<file path="src/rtl/mesm6_mem_pkg.sv">
// Shared types and constants for the MESM-6 memory responder.
package mesm6_mem_pkg;

    // Width of the per-access wait-state counter (WAIT_STATES is 0..15)
    localparam int WAIT_CNT_BITS = 4;

    // Bit positions inside a port mask
    localparam int PORT_DBUS = 0;
    localparam int PORT_IBUS = 1;

    typedef enum logic [2:0] {
        IDLE     = 3'd0,
        ISSUE    = 3'd1,
        WAIT     = 3'd2,
        COMPLETE = 3'd3,
        GUARD    = 3'd4
    } state_e;

    // Bit 0 = dbus, bit 1 = ibus
    typedef logic [1:0] port_mask_t;

endpackage

</file>
<file path="src/rtl/mesm6_mem_ctrl.sv">
// Memory responder serving the MESM-6 ibus and dbus from one single-port RAM.
// Requests latched together form a batch; the batch finishes with all done
// flags raised in one cycle, followed by a guard cycle that ignores requests.
import mesm6_mem_pkg::*;

module mesm6_mem_ctrl #(
    parameter int AW          = 15,
    parameter int DW          = 48,
    parameter int WAIT_STATES = 0
) (
    input  logic          clk,
    input  logic          reset,
    input  logic          ibus_fetch,
    input  logic [AW-1:0] ibus_addr,
    output logic [DW-1:0] ibus_input,
    output logic          ibus_done,
    input  logic          dbus_read,
    input  logic          dbus_write,
    input  logic [AW-1:0] dbus_addr,
    input  logic [DW-1:0] dbus_output,
    output logic [DW-1:0] dbus_input,
    output logic          dbus_done,
    output logic          ram_en,
    output logic          ram_we,
    output logic [AW-1:0] ram_addr,
    output logic [DW-1:0] ram_wdata,
    input  logic [DW-1:0] ram_rdata,
    output logic          bus_error
);

    localparam logic [WAIT_CNT_BITS-1:0] WAIT_LOAD = WAIT_CNT_BITS'(WAIT_STATES);

    state_e                   state_q, state_d;
    port_mask_t               pend_q, pend_d;
    port_mask_t               latch_q, latch_d;
    port_mask_t               served_mask;
    logic [AW-1:0]            iaddr_q, iaddr_d;
    logic [AW-1:0]            daddr_q, daddr_d;
    logic [DW-1:0]            wdata_q, wdata_d;
    logic                     is_write_q, is_write_d;
    logic                     rw_clash_q, rw_clash_d;
    logic                     serve_dbus_q, serve_dbus_d;
    logic [WAIT_CNT_BITS-1:0] cnt_q, cnt_d;
    logic [DW-1:0]            ibus_input_q, ibus_input_d;
    logic [DW-1:0]            dbus_input_q, dbus_input_d;

    // State register and datapath flops; synchronous reset aborts any batch
    always_ff @(posedge clk) begin
        if (reset) begin
            state_q      <= IDLE;
            pend_q       <= '0;
            latch_q      <= '0;
            iaddr_q      <= '0;
            daddr_q      <= '0;
            wdata_q      <= '0;
            is_write_q   <= 1'b0;
            rw_clash_q   <= 1'b0;
            serve_dbus_q <= 1'b0;
            cnt_q        <= '0;
            ibus_input_q <= '0;
            dbus_input_q <= '0;
        end else begin
            state_q      <= state_d;
            pend_q       <= pend_d;
            latch_q      <= latch_d;
            iaddr_q      <= iaddr_d;
            daddr_q      <= daddr_d;
            wdata_q      <= wdata_d;
            is_write_q   <= is_write_d;
            rw_clash_q   <= rw_clash_d;
            serve_dbus_q <= serve_dbus_d;
            cnt_q        <= cnt_d;
            ibus_input_q <= ibus_input_d;
            dbus_input_q <= dbus_input_d;
        end
    end

    // Next state plus batch latching, port selection, wait counting and read capture
    always_comb begin
        state_d      = state_q;
        pend_d       = pend_q;
        latch_d      = latch_q;
        iaddr_d      = iaddr_q;
        daddr_d      = daddr_q;
        wdata_d      = wdata_q;
        is_write_d   = is_write_q;
        rw_clash_d   = rw_clash_q;
        serve_dbus_d = serve_dbus_q;
        cnt_d        = cnt_q;
        ibus_input_d = ibus_input_q;
        dbus_input_d = dbus_input_q;
        served_mask  = '0;
        case (state_q)
            IDLE: begin
                pend_d     = {ibus_fetch, dbus_read | dbus_write};
                latch_d    = {ibus_fetch, dbus_read | dbus_write};
                iaddr_d    = ibus_addr;
                daddr_d    = dbus_addr;
                wdata_d    = dbus_output;
                is_write_d = dbus_write;
                rw_clash_d = dbus_read & dbus_write;
                if (ibus_fetch || dbus_read || dbus_write) begin
                    state_d = ISSUE;
                end
            end
            ISSUE: begin
                serve_dbus_d = pend_q[PORT_DBUS];
                cnt_d        = WAIT_LOAD;
                state_d      = WAIT;
            end
            WAIT: begin
                if (cnt_q == '0) begin
                    served_mask[PORT_DBUS] = serve_dbus_q;
                    served_mask[PORT_IBUS] = !serve_dbus_q;
                    pend_d = pend_q & ~served_mask;
                    if (serve_dbus_q) begin
                        if (!is_write_q) begin
                            dbus_input_d = ram_rdata;
                        end
                    end else begin
                        ibus_input_d = ram_rdata;
                    end
                    state_d = (|(pend_q & ~served_mask)) ? ISSUE : COMPLETE;
                end else begin
                    cnt_d = cnt_q - 1'b1;
                end
            end
            COMPLETE: begin
                state_d = GUARD;
            end
            GUARD: begin
                latch_d = '0;
                state_d = IDLE;
            end
            default: begin
                state_d = IDLE;
            end
        endcase
    end

    // Outputs: RAM strobe only in ISSUE, done flags of the whole batch in COMPLETE
    always_comb begin
        ram_en    = 1'b0;
        ram_we    = 1'b0;
        ram_addr  = '0;
        ram_wdata = '0;
        bus_error = 1'b0;
        if (state_q == ISSUE) begin
            ram_en = 1'b1;
            if (pend_q[PORT_DBUS]) begin
                ram_addr  = daddr_q;
                ram_we    = is_write_q;
                bus_error = rw_clash_q;
                if (is_write_q) begin
                    ram_wdata = wdata_q;
                end
            end else begin
                ram_addr = iaddr_q;
            end
        end
        ibus_done = (state_q == COMPLETE) && latch_q[PORT_IBUS];
        dbus_done = (state_q == COMPLETE) && latch_q[PORT_DBUS];
    end

    assign ibus_input = ibus_input_q;
    assign dbus_input = dbus_input_q;

endmodule

</file>
<file path="config.mk">
export PLATFORM = asap7
export DESIGN_NAME = mesm6_mem_ctrl
export DESIGN_NICKNAME = d
export VERILOG_FILES = /design/src/rtl/mesm6_mem_pkg.sv /design/src/rtl/mesm6_mem_ctrl.sv
export SDC_FILE = /design/constraint.sdc
export NUM_CORES = 1
export LEC_CHECK = 0
export ABC_AREA = 1
export BUFFER_PORTS_ARGS = -buffer_cell BUFx4_ASAP7_75t_R
export CORE_ASPECT_RATIO = 1.1
export CORE_MARGIN = 0.5
export CORE_UTILIZATION = 49
export CORNER = TC
export CTS_CLUSTER_SIZE = 14
export DETAILED_ROUTE_END_ITERATION = 12
export PLACE_DENSITY = 0.89
export SLEW_MARGIN = 20
export SYNTH_ARGS = -nofsm -noshare
export SYNTH_HDL_FRONTEND = slang
export SYNTH_SLANG_ARGS = --single-unit
</file>
<file path="constraint.sdc">
# times in ps, capacitances in fF
create_clock -name clk -period 270 [get_ports clk]
set_input_delay 40.5 -clock clk [delete_from_list [all_inputs] [get_ports clk]]
set_output_delay 40.5 -clock clk [all_outputs]
set_load 10 [all_outputs]
</file>
==> impl_metrics.env, run 1 <==
export IMPL_viasPerCell=6.60
export IMPL_fin_skew_ps=7.79
export IMPL_numCtsBuffers=17
export IMPL_seq_area_um2=54.8
export IMPL_worst_pin_slew_ps=161
export IMPL_path_class="flop to output port"
export IMPL_seqPwrFrac=0.334
export IMPL_path_clk_slew_ps=20
export IMPL_place_congestion=0.584
export IMPL_cts_max_path_buffers=2
export IMPL_clk_latency_ps=87
export IMPL_internal_power_mw=2.35
export IMPL_portBuffers=294
export IMPL_grt_pass1_vias=9702
export IMPL_ys_seq_area_frac=0.406
export IMPL_area_growth_pct=55.6
export IMPL_clock_sinks=188
export IMPL_totalPowerFinal_mw=3.65
export IMPL_outcome="complete, but fails checks"
export IMPL_drt_wl_total_um=3940
export IMPL_pwr_share_clk=0.214
export IMPL_mostFrequentLayoutCells="BUFx4, BUFx2, DFFHQNx1"
export IMPL_worst_hold_slack_ps=3.26
export IMPL_avgSynthCellArea_um2=0.137
export IMPL_grt_pass1_wl_um=4710
export IMPL_wl_per_cell_um=2.32
export IMPL_dieArea_um2=310
export IMPL_period_minus_slack_ps=365
export IMPL_overflow=0
export IMPL_drive_gt1_frac=0.635
export IMPL_drv_slew=0
export IMPL_cp_max_fo=10
export IMPL_cts_root_buf="BUFx4"
export IMPL_cp_end_kind="output port"
export IMPL_yosys_register_bits=188
export IMPL_power_density_mw_per_mm2=17400
export IMPL_p_leak_nw=244
export IMPL_pwr_share_comb=0.452
export IMPL_final_hold_viol_count=0
export IMPL_ys_warn_count=1
export IMPL_synth_area_um2=135
export IMPL_die_w_um=16.8
export IMPL_hp_class="input port to flop"
export IMPL_detailed_place_hpwl_um=1970
export IMPL_grt_total_usage=0.115
export IMPL_core_area_um2=272
export IMPL_setup_tns_ps=-6905
export IMPL_failed_checks="negative setup slack"
export IMPL_ir_drop_uv=8650
export IMPL_ys_types=27
export IMPL_setup_ws_ps=-94.6
export IMPL_syn_inst=983
export IMPL_multi_input_area_um2=70.7
export IMPL_fill_cells=906
export IMPL_sw_frac_of_total=0.356
export IMPL_required_ps=230
export IMPL_drtIter0Drc=173
export IMPL_tritoncts="done"
export IMPL_p_switching_mw=1.30
export IMPL_grt_max_degree=66
export IMPL_drc_errors=0
export IMPL_min_period_over_period=1.35
export IMPL_initial_core_util=0.496
export IMPL_rsz0062_at_grt="yes"
export IMPL_diodes=0
export IMPL_layout_nets=1688
export IMPL_layout_commonest_cell="BUFx4"
export IMPL_num_rows=64
export IMPL_ant_nets=0
export IMPL_via_count=11195
export IMPL_drv_cap=0
export IMPL_startpoint_type="flop"
export IMPL_max_slew_margin=0.498
export IMPL_setup_violations_final=235
export IMPL_worstPathArrival_ps=324
export IMPL_htree_levels=4
export IMPL_max_freq_mhz=2740
export IMPL_io_pins=295
export IMPL_dr_pass1_iters=4
export IMPL_die_y_um=18.4
export IMPL_synth_nets=1114
[critical path: stages, from the launching register on]
cell	delay (ps)
DFFHQNx2	66
INVx3	16
NAND3x2	10
OR3x2	46
BUFx6f	27
BUFx12f	23
NOR2x2	16
BUFx6f	25
[repair_timing]
item	in CTS	in global routing
endpoints found under the hold margin	176	64
resized for setup	87	254
pin swaps	2	49
hold buffers	153	63
gates cloned	3	43
endpoints found under the setup margin	87	214
setup buffers	4	27
[power by group through the flow]
stage	logic, mW	clock network [mW]	registers [mW]
global placement	1.19	0	1.24
global route	1.69	0.798	1.22
CTS	1.28	0.777	1.21
floorplan	0.989	0	1.22
detailed placement	1.20	0	1.24
finish	1.65	0.779	1.22
[per-stage QoR]
step            util  cell area [µm²]  instances  setup WS [ps]
2_1_floorplan      -              138        983          -4.58
3_3_place_gp   0.615              168       1376          0.850
3_5_place_dp   0.615              168       1376          -3.01
4_1_cts        0.689              188       1565          -91.7
5_1_grt        0.771              210       1696           -102
6_report       0.771              210       1696          -94.6
[layout make-up]
class,count,area share
clock inverter,4,0.00180
multi-input combinational,614,0.336
sequential,188,0.261
clock buffer,26,0.0275
timing repair buffer,625,0.332
tap,128,0.0178
inverter,111,0.0240
[cell usage after synthesis, drive strengths merged]
master	count	area share
NOR2	195	0.16
DFFHQN	188	0.41
INV	111	0.036
OAI21	107	0.092
AND2	103	0.067
OA21	98	0.074
AOI21	83	0.072
BUF	70	0.068
NAND2	12	0.0082
AO21	4	0.0026
NAND3	4	0.0067
AND4	3	0.0026
AND3	2	0.0013
AOI22	1	0.0011
OR2	1	0.00065
OR3	1	0.00065
[kinds of logic (layout without fill, tap and decap cells)]
| kind of cell | count (synthesis) | in the layout | synth area share |
|---|---|---|---|
| AOI/OAI and AO/OA | 293 | 293 | 0.242 |
| buffers and inverters | 181 | 766 | 0.104 |
| DFF | 188 | 188 | 0.406 |
| and+or+nand+nor | 321 | 321 | 0.248 |
[path summary, 6_finish.rpt]
path | from | endpoint | slack, ps | cells after the start
min reg2reg | ibus_input[39] | ibus_input[39] | 67 | 2
max | state_q[0] | ram_wdata[16] | -95 | 7
min | dbus_write | rw_clash_q | 3 | 4
max reg2reg | state_q[2] | ibus_input[3] | -23 | 10
[registers in the layout (all words and copies together), names as in the netlist, 3 cells and up]
signal      flops
daddr_q        15
dbus_input     48
iaddr_q        15
ibus_input     48
cnt_q           4
state_q         3
wdata_q        48
[metal layers]
layer	vias up	GRT usage	routed length [µm]
M7	-	0	0
M6	0	0	0
M5	0	0.0262	127
M4	137	0.0474	414
M3	807	0.238	2150
M2	6022	0.249	1250
M1	4229	-	-
No activity file was read; power rests on OpenSTA's default activity.
==> run 2, diff against run 1 <==
--- a/config.mk
+++ b/config.mk
@@ -5,15 +5,14 @@
 export SDC_FILE = /design/constraint.sdc
 export NUM_CORES = 1
 export LEC_CHECK = 0
-export ABC_AREA = 1
-export BUFFER_PORTS_ARGS = -buffer_cell BUFx4_ASAP7_75t_R
 export CORE_ASPECT_RATIO = 1.1
 export CORE_MARGIN = 0.5
-export CORE_UTILIZATION = 49
+export CORE_UTILIZATION = 55
 export CORNER = TC
 export CTS_CLUSTER_SIZE = 14
 export DETAILED_ROUTE_END_ITERATION = 12
-export PLACE_DENSITY = 0.89
+export DONT_BUFFER_PORTS = 1
+export PLACE_DENSITY = 0.86
 export SLEW_MARGIN = 20
 export SYNTH_ARGS = -nofsm -noshare
 export SYNTH_HDL_FRONTEND = slang
==> impl_metrics.env, run 2 <==
export IMPL_drc_errors=0
export IMPL_mostFrequentLayoutCells="BUFx2, OA211x2, DFFHQNx1"
export IMPL_dp_cells=1020
export IMPL_die_w_um=14.8
export IMPL_fin_cells=1417
export IMPL_tritoncts="done"
export IMPL_fill_cells=570
export IMPL_diodes=0
export IMPL_seq_area_um2=54.8
export IMPL_power_density_mw_per_mm2=14200
export IMPL_layout_commonest_cell="BUFx2"
export IMPL_yosysMostFrequentCell="OA211x2"
export IMPL_max_slew_margin=0.622
export IMPL_period_minus_slack_ps=381
export IMPL_wl_per_cell_um=2.73
export IMPL_setup_ws_ps=-111
export IMPL_ys_warn_count=1
export IMPL_portBuffers=0
export IMPL_drive_gt1_frac=0.673
export IMPL_cts_max_path_buffers=2
export IMPL_critPathMaxStageDelay_ps=59
export IMPL_outcome="complete, but fails checks"
export IMPL_cp_max_fo=5
export IMPL_place_congestion=0.586
export IMPL_pwr_share_clk=0.312
export IMPL_initial_core_util=0.564
export IMPL_yosys_register_bits=188
export IMPL_drv_cap=0
export IMPL_wl_m3_um=2070
export IMPL_core_area_um2=204
export IMPL_p_leak_nw=177
export IMPL_ir_drop_uv=6170
export IMPL_internal_power_mw=1.59
export IMPL_seqPwrFrac=0.423
export IMPL_sw_frac_of_total=0.334
export IMPL_htree_levels=4
export IMPL_failed_checks="negative setup slack"
export IMPL_drt_m2_wl_um=1060
export IMPL_path_class="flop to output port"
export IMPL_critPathTopFamily="simple AND/OR/NAND/NOR gates"
export IMPL_fin_util=0.827
export IMPL_synthArstFlopShare=0
export IMPL_max_freq_mhz=2620
export IMPL_grt_max_degree=44
export IMPL_pwr_share_comb=0.265
export IMPL_required_ps=230
export IMPL_routed_wl_m4_um=561
export IMPL_area_growth_pct=46.7
export IMPL_grt_pass1_wl_um=4570
export IMPL_setup_violations_final=142
export IMPL_dieArea_um2=239
export IMPL_clock_sinks=188
export IMPL_layout_nets=1425
export IMPL_detailed_place_hpwl_um=1720
export IMPL_via_count=10682
export IMPL_numCtsBuffers=17
export IMPL_crit_buf_inv=4
export IMPL_num_rows=55
export IMPL_avgSynthCellArea_um2=0.133
export IMPL_worstPathCellList="INVx1 -> OR3x2 -> OR3x2 -> BUFx6f -> BUFx12f -> NOR2x2 -> BUFx6f"
export IMPL_overflow=0
export IMPL_synth_nets=997
export IMPL_ys_seq_area_frac=0.478
export IMPL_path_clk_slew_ps=20
export IMPL_grt_pass1_vias=8967
export IMPL_ys_flop_type="DFFHQNx1"
export IMPL_p_switching_uw=797
export IMPL_cts_root_buf="BUFx4"
export IMPL_netlist_area_leader_share=0.478
export IMPL_ant_nets=0
export IMPL_die_y_um=16.2
export IMPL_synth_area_um2=115
export IMPL_cp_end_kind="output port"
export IMPL_drtIter0Drc=317
export IMPL_final_hold_viol_count=0
export IMPL_synth_common_cells="OA211x2, DFFHQNx1, NAND2x1"
export IMPL_slowest_stage="DFFHQNx1"
export IMPL_clk_latency_ps=87
export IMPL_ys_top_cells_by_area="DFFHQNx1, OA211x2, NAND2x1, OR2x2, INVx1"
export IMPL_multi_input_area_um2=54.5
export IMPL_worstPathArrival_ps=341
export IMPL_hp_class="input port to flop"
export IMPL_drt_wl_total_um=3870
export IMPL_startpoint_type="flop"
export IMPL_synth_area_leader_cell="DFFHQNx1"
export IMPL_worst_pin_slew_ps=121
export IMPL_min_period_over_period=1.41
export IMPL_fin_skew_ps=7.04
export IMPL_dr_pass1_iters=4
export IMPL_io_pins=295
export IMPL_drv_slew=0
export IMPL_ys_types=25
export IMPL_viasPerCell=7.54
export IMPL_syn_inst=866
export IMPL_grt_total_usage=0.150
export IMPL_rsz0062_at_grt="yes"
run 2: changes by cell type after synthesis, sizes merged, moves of 78 or more:
| cell | before | now |
|---|---|---|
| NAND2 | 12 | 133 |
| NOR2 | 195 | 53 |
| OA211 | 0 | 192 |
| AND2 | 103 | 3 |
| OA21 | 98 | 4 |
| OAI21 | 107 | 2 |
| AOI21 | 83 | 5 |
run 2: layout make-up:
type	count	share of cell area
timing repair buffer	479	0.258
clock inverter	13	0.0164
multi-input combinational	486	0.323
inverter	122	0.0327
clock buffer	19	0.0252
tap	110	0.0190
sequential	188	0.326
run 2: power by group through the flow:
| stage | clock, mW | sequential (mW) | combinational, mW |
|---|---|---|---|
| after floorplan | 0 | 1.02 | 0.389 |
| after global placement | 0 | 1.02 | 0.430 |
| after detailed placement | 0 | 1.02 | 0.435 |
| after CTS | 0.730 | 0.996 | 0.525 |
| after global routing | 0.759 | 1.01 | 0.644 |
| final | 0.745 | 1.01 | 0.631 |
run 2: worst paths after layout:
path	start	to	slack, ps	cells after the start
setup / recovery	state_q[2]	ram_wdata[43]	-111	7
hold / removal	dbus_addr[3]	daddr_q[3]	3	3
setup reg to reg	state_q[1]	ibus_input[26]	-21	7
hold reg to reg	cnt_q[3]	cnt_q[3]	80	3
run 2: what timing repair did:
item	4_1_cts	5_1_grt
endpoints found under the setup margin	81	228
setup buffers	9	10
gates cloned	4	16
gates resized for setup	43	89
pin swaps	8	45
hold buffers	214	116
hold endpoints to repair	187	90
run 2: cells by family (layout without fill, tap and decap cells):
| logic type | Yosys count | after routing | synth area share |
|---|---|---|---|
| buffers and inverters | 192 | 633 | 0.0969 |
| AOI/OAI and AO/OA | 211 | 211 | 0.212 |
| and+or+nand+nor | 275 | 275 | 0.213 |
| DFF | 188 | 188 | 0.478 |
run 2: metrics by stage:
| step | setup slack (ps) | power (mW) | TNS, ps | hold WS [ps] | cell area [µm²] |
|---|---|---|---|---|---|
| finish | -111 | 2.38 | -7285 | 2.92 | 168 |
| global route | -119 | 2.41 | -8234 | -1.41 | 168 |
| CTS | -98.7 | 2.25 | -6586 | -17.4 | 153 |
| detailed placement | -11.3 | 1.46 | -170 | 37.8 | 127 |
| global placement | -9.47 | 1.45 | -161 | 37.6 | 127 |
| floorplan | -12.8 | 1.41 | -347 | 53.7 | 117 |
run 2: tightest hold or removal path, stage by stage:
cell     delay (ps)
BUFx2            15
OA211x2          30
BUFx2            19
run 2: layer usage:
layer | GRT usage | vias to the layer above
M1 | - | 3708
M2 | 0.309 | 5523
M3 | 0.323 | 1230
M4 | 0.0533 | 219
M5 | 0.0418 | 2
M6 | 0 | 0
M7 | 0 | -
==> run 3, diff against run 2 <==
--- a/config.mk
+++ b/config.mk
@@ -5,7 +5,7 @@
 export SDC_FILE = /design/constraint.sdc
 export NUM_CORES = 1
 export LEC_CHECK = 0
-export CORE_ASPECT_RATIO = 1.1
+export CORE_ASPECT_RATIO = 1.2
 export CORE_MARGIN = 0.5
 export CORE_UTILIZATION = 55
 export CORNER = TC
@@ -13,7 +13,7 @@
 export DETAILED_ROUTE_END_ITERATION = 12
 export DONT_BUFFER_PORTS = 1
 export PLACE_DENSITY = 0.86
-export SLEW_MARGIN = 20
+export SLEW_MARGIN = 25
 export SYNTH_ARGS = -nofsm -noshare
 export SYNTH_HDL_FRONTEND = slang
 export SYNTH_SLANG_ARGS = --single-unit
==> impl_metrics.env, run 3 (same netlist as run 2, synthesis figures left out) <==
export IMPL_grt_pass1_vias=8791
export IMPL_critPathTopFamily="buffers and inverters"
export IMPL_seq_area_um2=54.8
export IMPL_dieArea_um2=239
export IMPL_tritoncts="done"
export IMPL_numCtsBuffers=17
export IMPL_crit_buf_inv=4
export IMPL_num_rows=58
export IMPL_fill_cells=575
export IMPL_mostFrequentLayoutCells="BUFx2, OA211x2, DFFHQNx1"
export IMPL_worst_hold_slack_ps=2.72
export IMPL_ir_drop_uv=7240
export IMPL_cp_end_kind="output port"
export IMPL_via_count=10535
export IMPL_cp_max_fo=6
export IMPL_portBuffers=0
export IMPL_drive_gt1_frac=0.670
export IMPL_fin_skew_ps=7.97
export IMPL_slowest_stage="DFFHQNx1"
export IMPL_worstPathCellList="INVx1 -> OR3x2 -> OR3x2 -> BUFx6f -> BUFx12f -> NOR2x2 -> BUFx6f"
export IMPL_setup_violations_final=148
export IMPL_cts_max_path_buffers=2
export IMPL_fin_cells=1427
export IMPL_rrSetupSlack_ps=-25
export IMPL_startpoint_type="flop"
export IMPL_fin_util=0.819
export IMPL_path_class="flop to output port"
export IMPL_worstPathArrival_ps=328
export IMPL_drv_cap=0
export IMPL_outcome="complete, but fails checks"
export IMPL_totalPowerFinal_mw=2.31
export IMPL_grt_max_degree=46
export IMPL_cts_root_buf="BUFx4"
export IMPL_ant_nets=0
export IMPL_drtIter0Drc=266
export IMPL_setup_ws_ps=-98.1
export IMPL_die_y_um=16.8
export IMPL_drc_errors=0
export IMPL_period_minus_slack_ps=368
export IMPL_max_slew_margin=0.659
export IMPL_grt_pass1_wl_um=4450
export IMPL_overflow=0
export IMPL_path_clk_slew_ps=20
export IMPL_max_freq_mhz=2720
export IMPL_grt_total_usage=0.146
export IMPL_multi_input_area_um2=54.2
export IMPL_post_dp_cell_area_um2=127
export IMPL_diodes=0
export IMPL_core_area_um2=205
export IMPL_hp_class="input port to flop"
export IMPL_critPathMaxStageDelay_ps=57
export IMPL_rsz0062_at_grt="yes"
export IMPL_die_w_um=14.2
export IMPL_power_density_mw_per_mm2=13700
export IMPL_clk_latency_ps=88
export IMPL_fin_area_um2=168
export IMPL_failed_checks="negative setup slack"
export IMPL_initial_core_util=0.559
export IMPL_drv_slew=0
export IMPL_required_ps=230
export IMPL_area_growth_pct=46.5
export IMPL_dp_cells=1025
export IMPL_final_hold_viol_count=0
export IMPL_drt_wl_total_um=3630
export IMPL_wl_per_cell_um=2.54
export IMPL_min_period_over_period=1.36
export IMPL_layout_commonest_cell="BUFx2"
export IMPL_clock_sinks=188
export IMPL_htree_levels=4
export IMPL_layout_nets=1429
export IMPL_detailed_place_hpwl_um=1710
export IMPL_dr_pass1_iters=4
export IMPL_worst_pin_slew_ps=109
export IMPL_place_congestion=0.587
export IMPL_p_leak_nw=177
export IMPL_io_pins=295
export IMPL_viasPerCell=7.38
## run 3: changes by cell type in the layout (fill, tap and decap cells not counted), moves of 2 or more
| cell | delta |
|---|---|
| INVx5 | +2 |
| BUFx24 | -2 |
| NAND2x1 | +4 |
| BUFx4f | +3 |
| BUFx4 | -4 |
| BUFx6f | +8 |
| NAND2x2 | -4 |
## run 3: metal layers
layer / wire [µm] / part of all wire / global-route usage
M2: 1060 / 0.29 / 0.301
M3: 1930 / 0.53 / 0.318
M4: 490 / 0.14 / 0.0525
M5: 152 / 0.042 / 0.0391
M6: 0 / 0 / 0
M7: 0 / 0 / 0
## run 3: final timing paths
kind	from	to	cells past startpoint
worst min-delay path	ibus_addr[6]	iaddr_q[6]	3
worst max-delay path	state_q[2]	ram_wdata[2]	7
worst max register to register	state_q[1]	ibus_input[20]	7
worst min register to register	pend_q[1]	pend_q[1]	2
## run 3: stage by stage
stage | TNS [ps] | worst slack (ps)
after global placement | -121 | -9.27
after floorplan | -347 | -12.8
after detailed placement | -162 | -11.5
after CTS | -6295 | -91.9
after global routing | -7846 | -107
final | -7057 | -98.1
## run 3: cell type report
| class | count | share of cell area |
|---|---|---|
| clock buffer | 21 | 0.0242 |
| clock inverter | 11 | 0.0153 |
| inverter | 122 | 0.0326 |
| multi-input combinational | 486 | 0.322 |
| sequential | 188 | 0.326 |
| tap | 116 | 0.0201 |
| timing repair buffer | 483 | 0.259 |
## run 3: repair_timing
action	in CTS	in global routing
hold endpoints to repair	185	94
gates cloned	5	16
setup buffers	5	16
endpoints found under the setup margin	87	185
pin swaps	18	45
hold buffers	214	116
resized for setup	48	93
## run 3: worst reg2reg max path: cells and delay by family (launching register included)
family                 cells  stage delay [ps]
buffers and inverters      4              110
and+or+nand+nor            2               80
DFF                        1               59
AOI/OAI and AO/OA          1               30
## run 3: power breakdown
group	total [mW]	leakage [nW]	internal [mW]	switching, mW
sequential	1.01	42.0	0.932	0.0741
clock	0.694	7.80	0.342	0.352
combinational	0.606	127	0.269	0.336
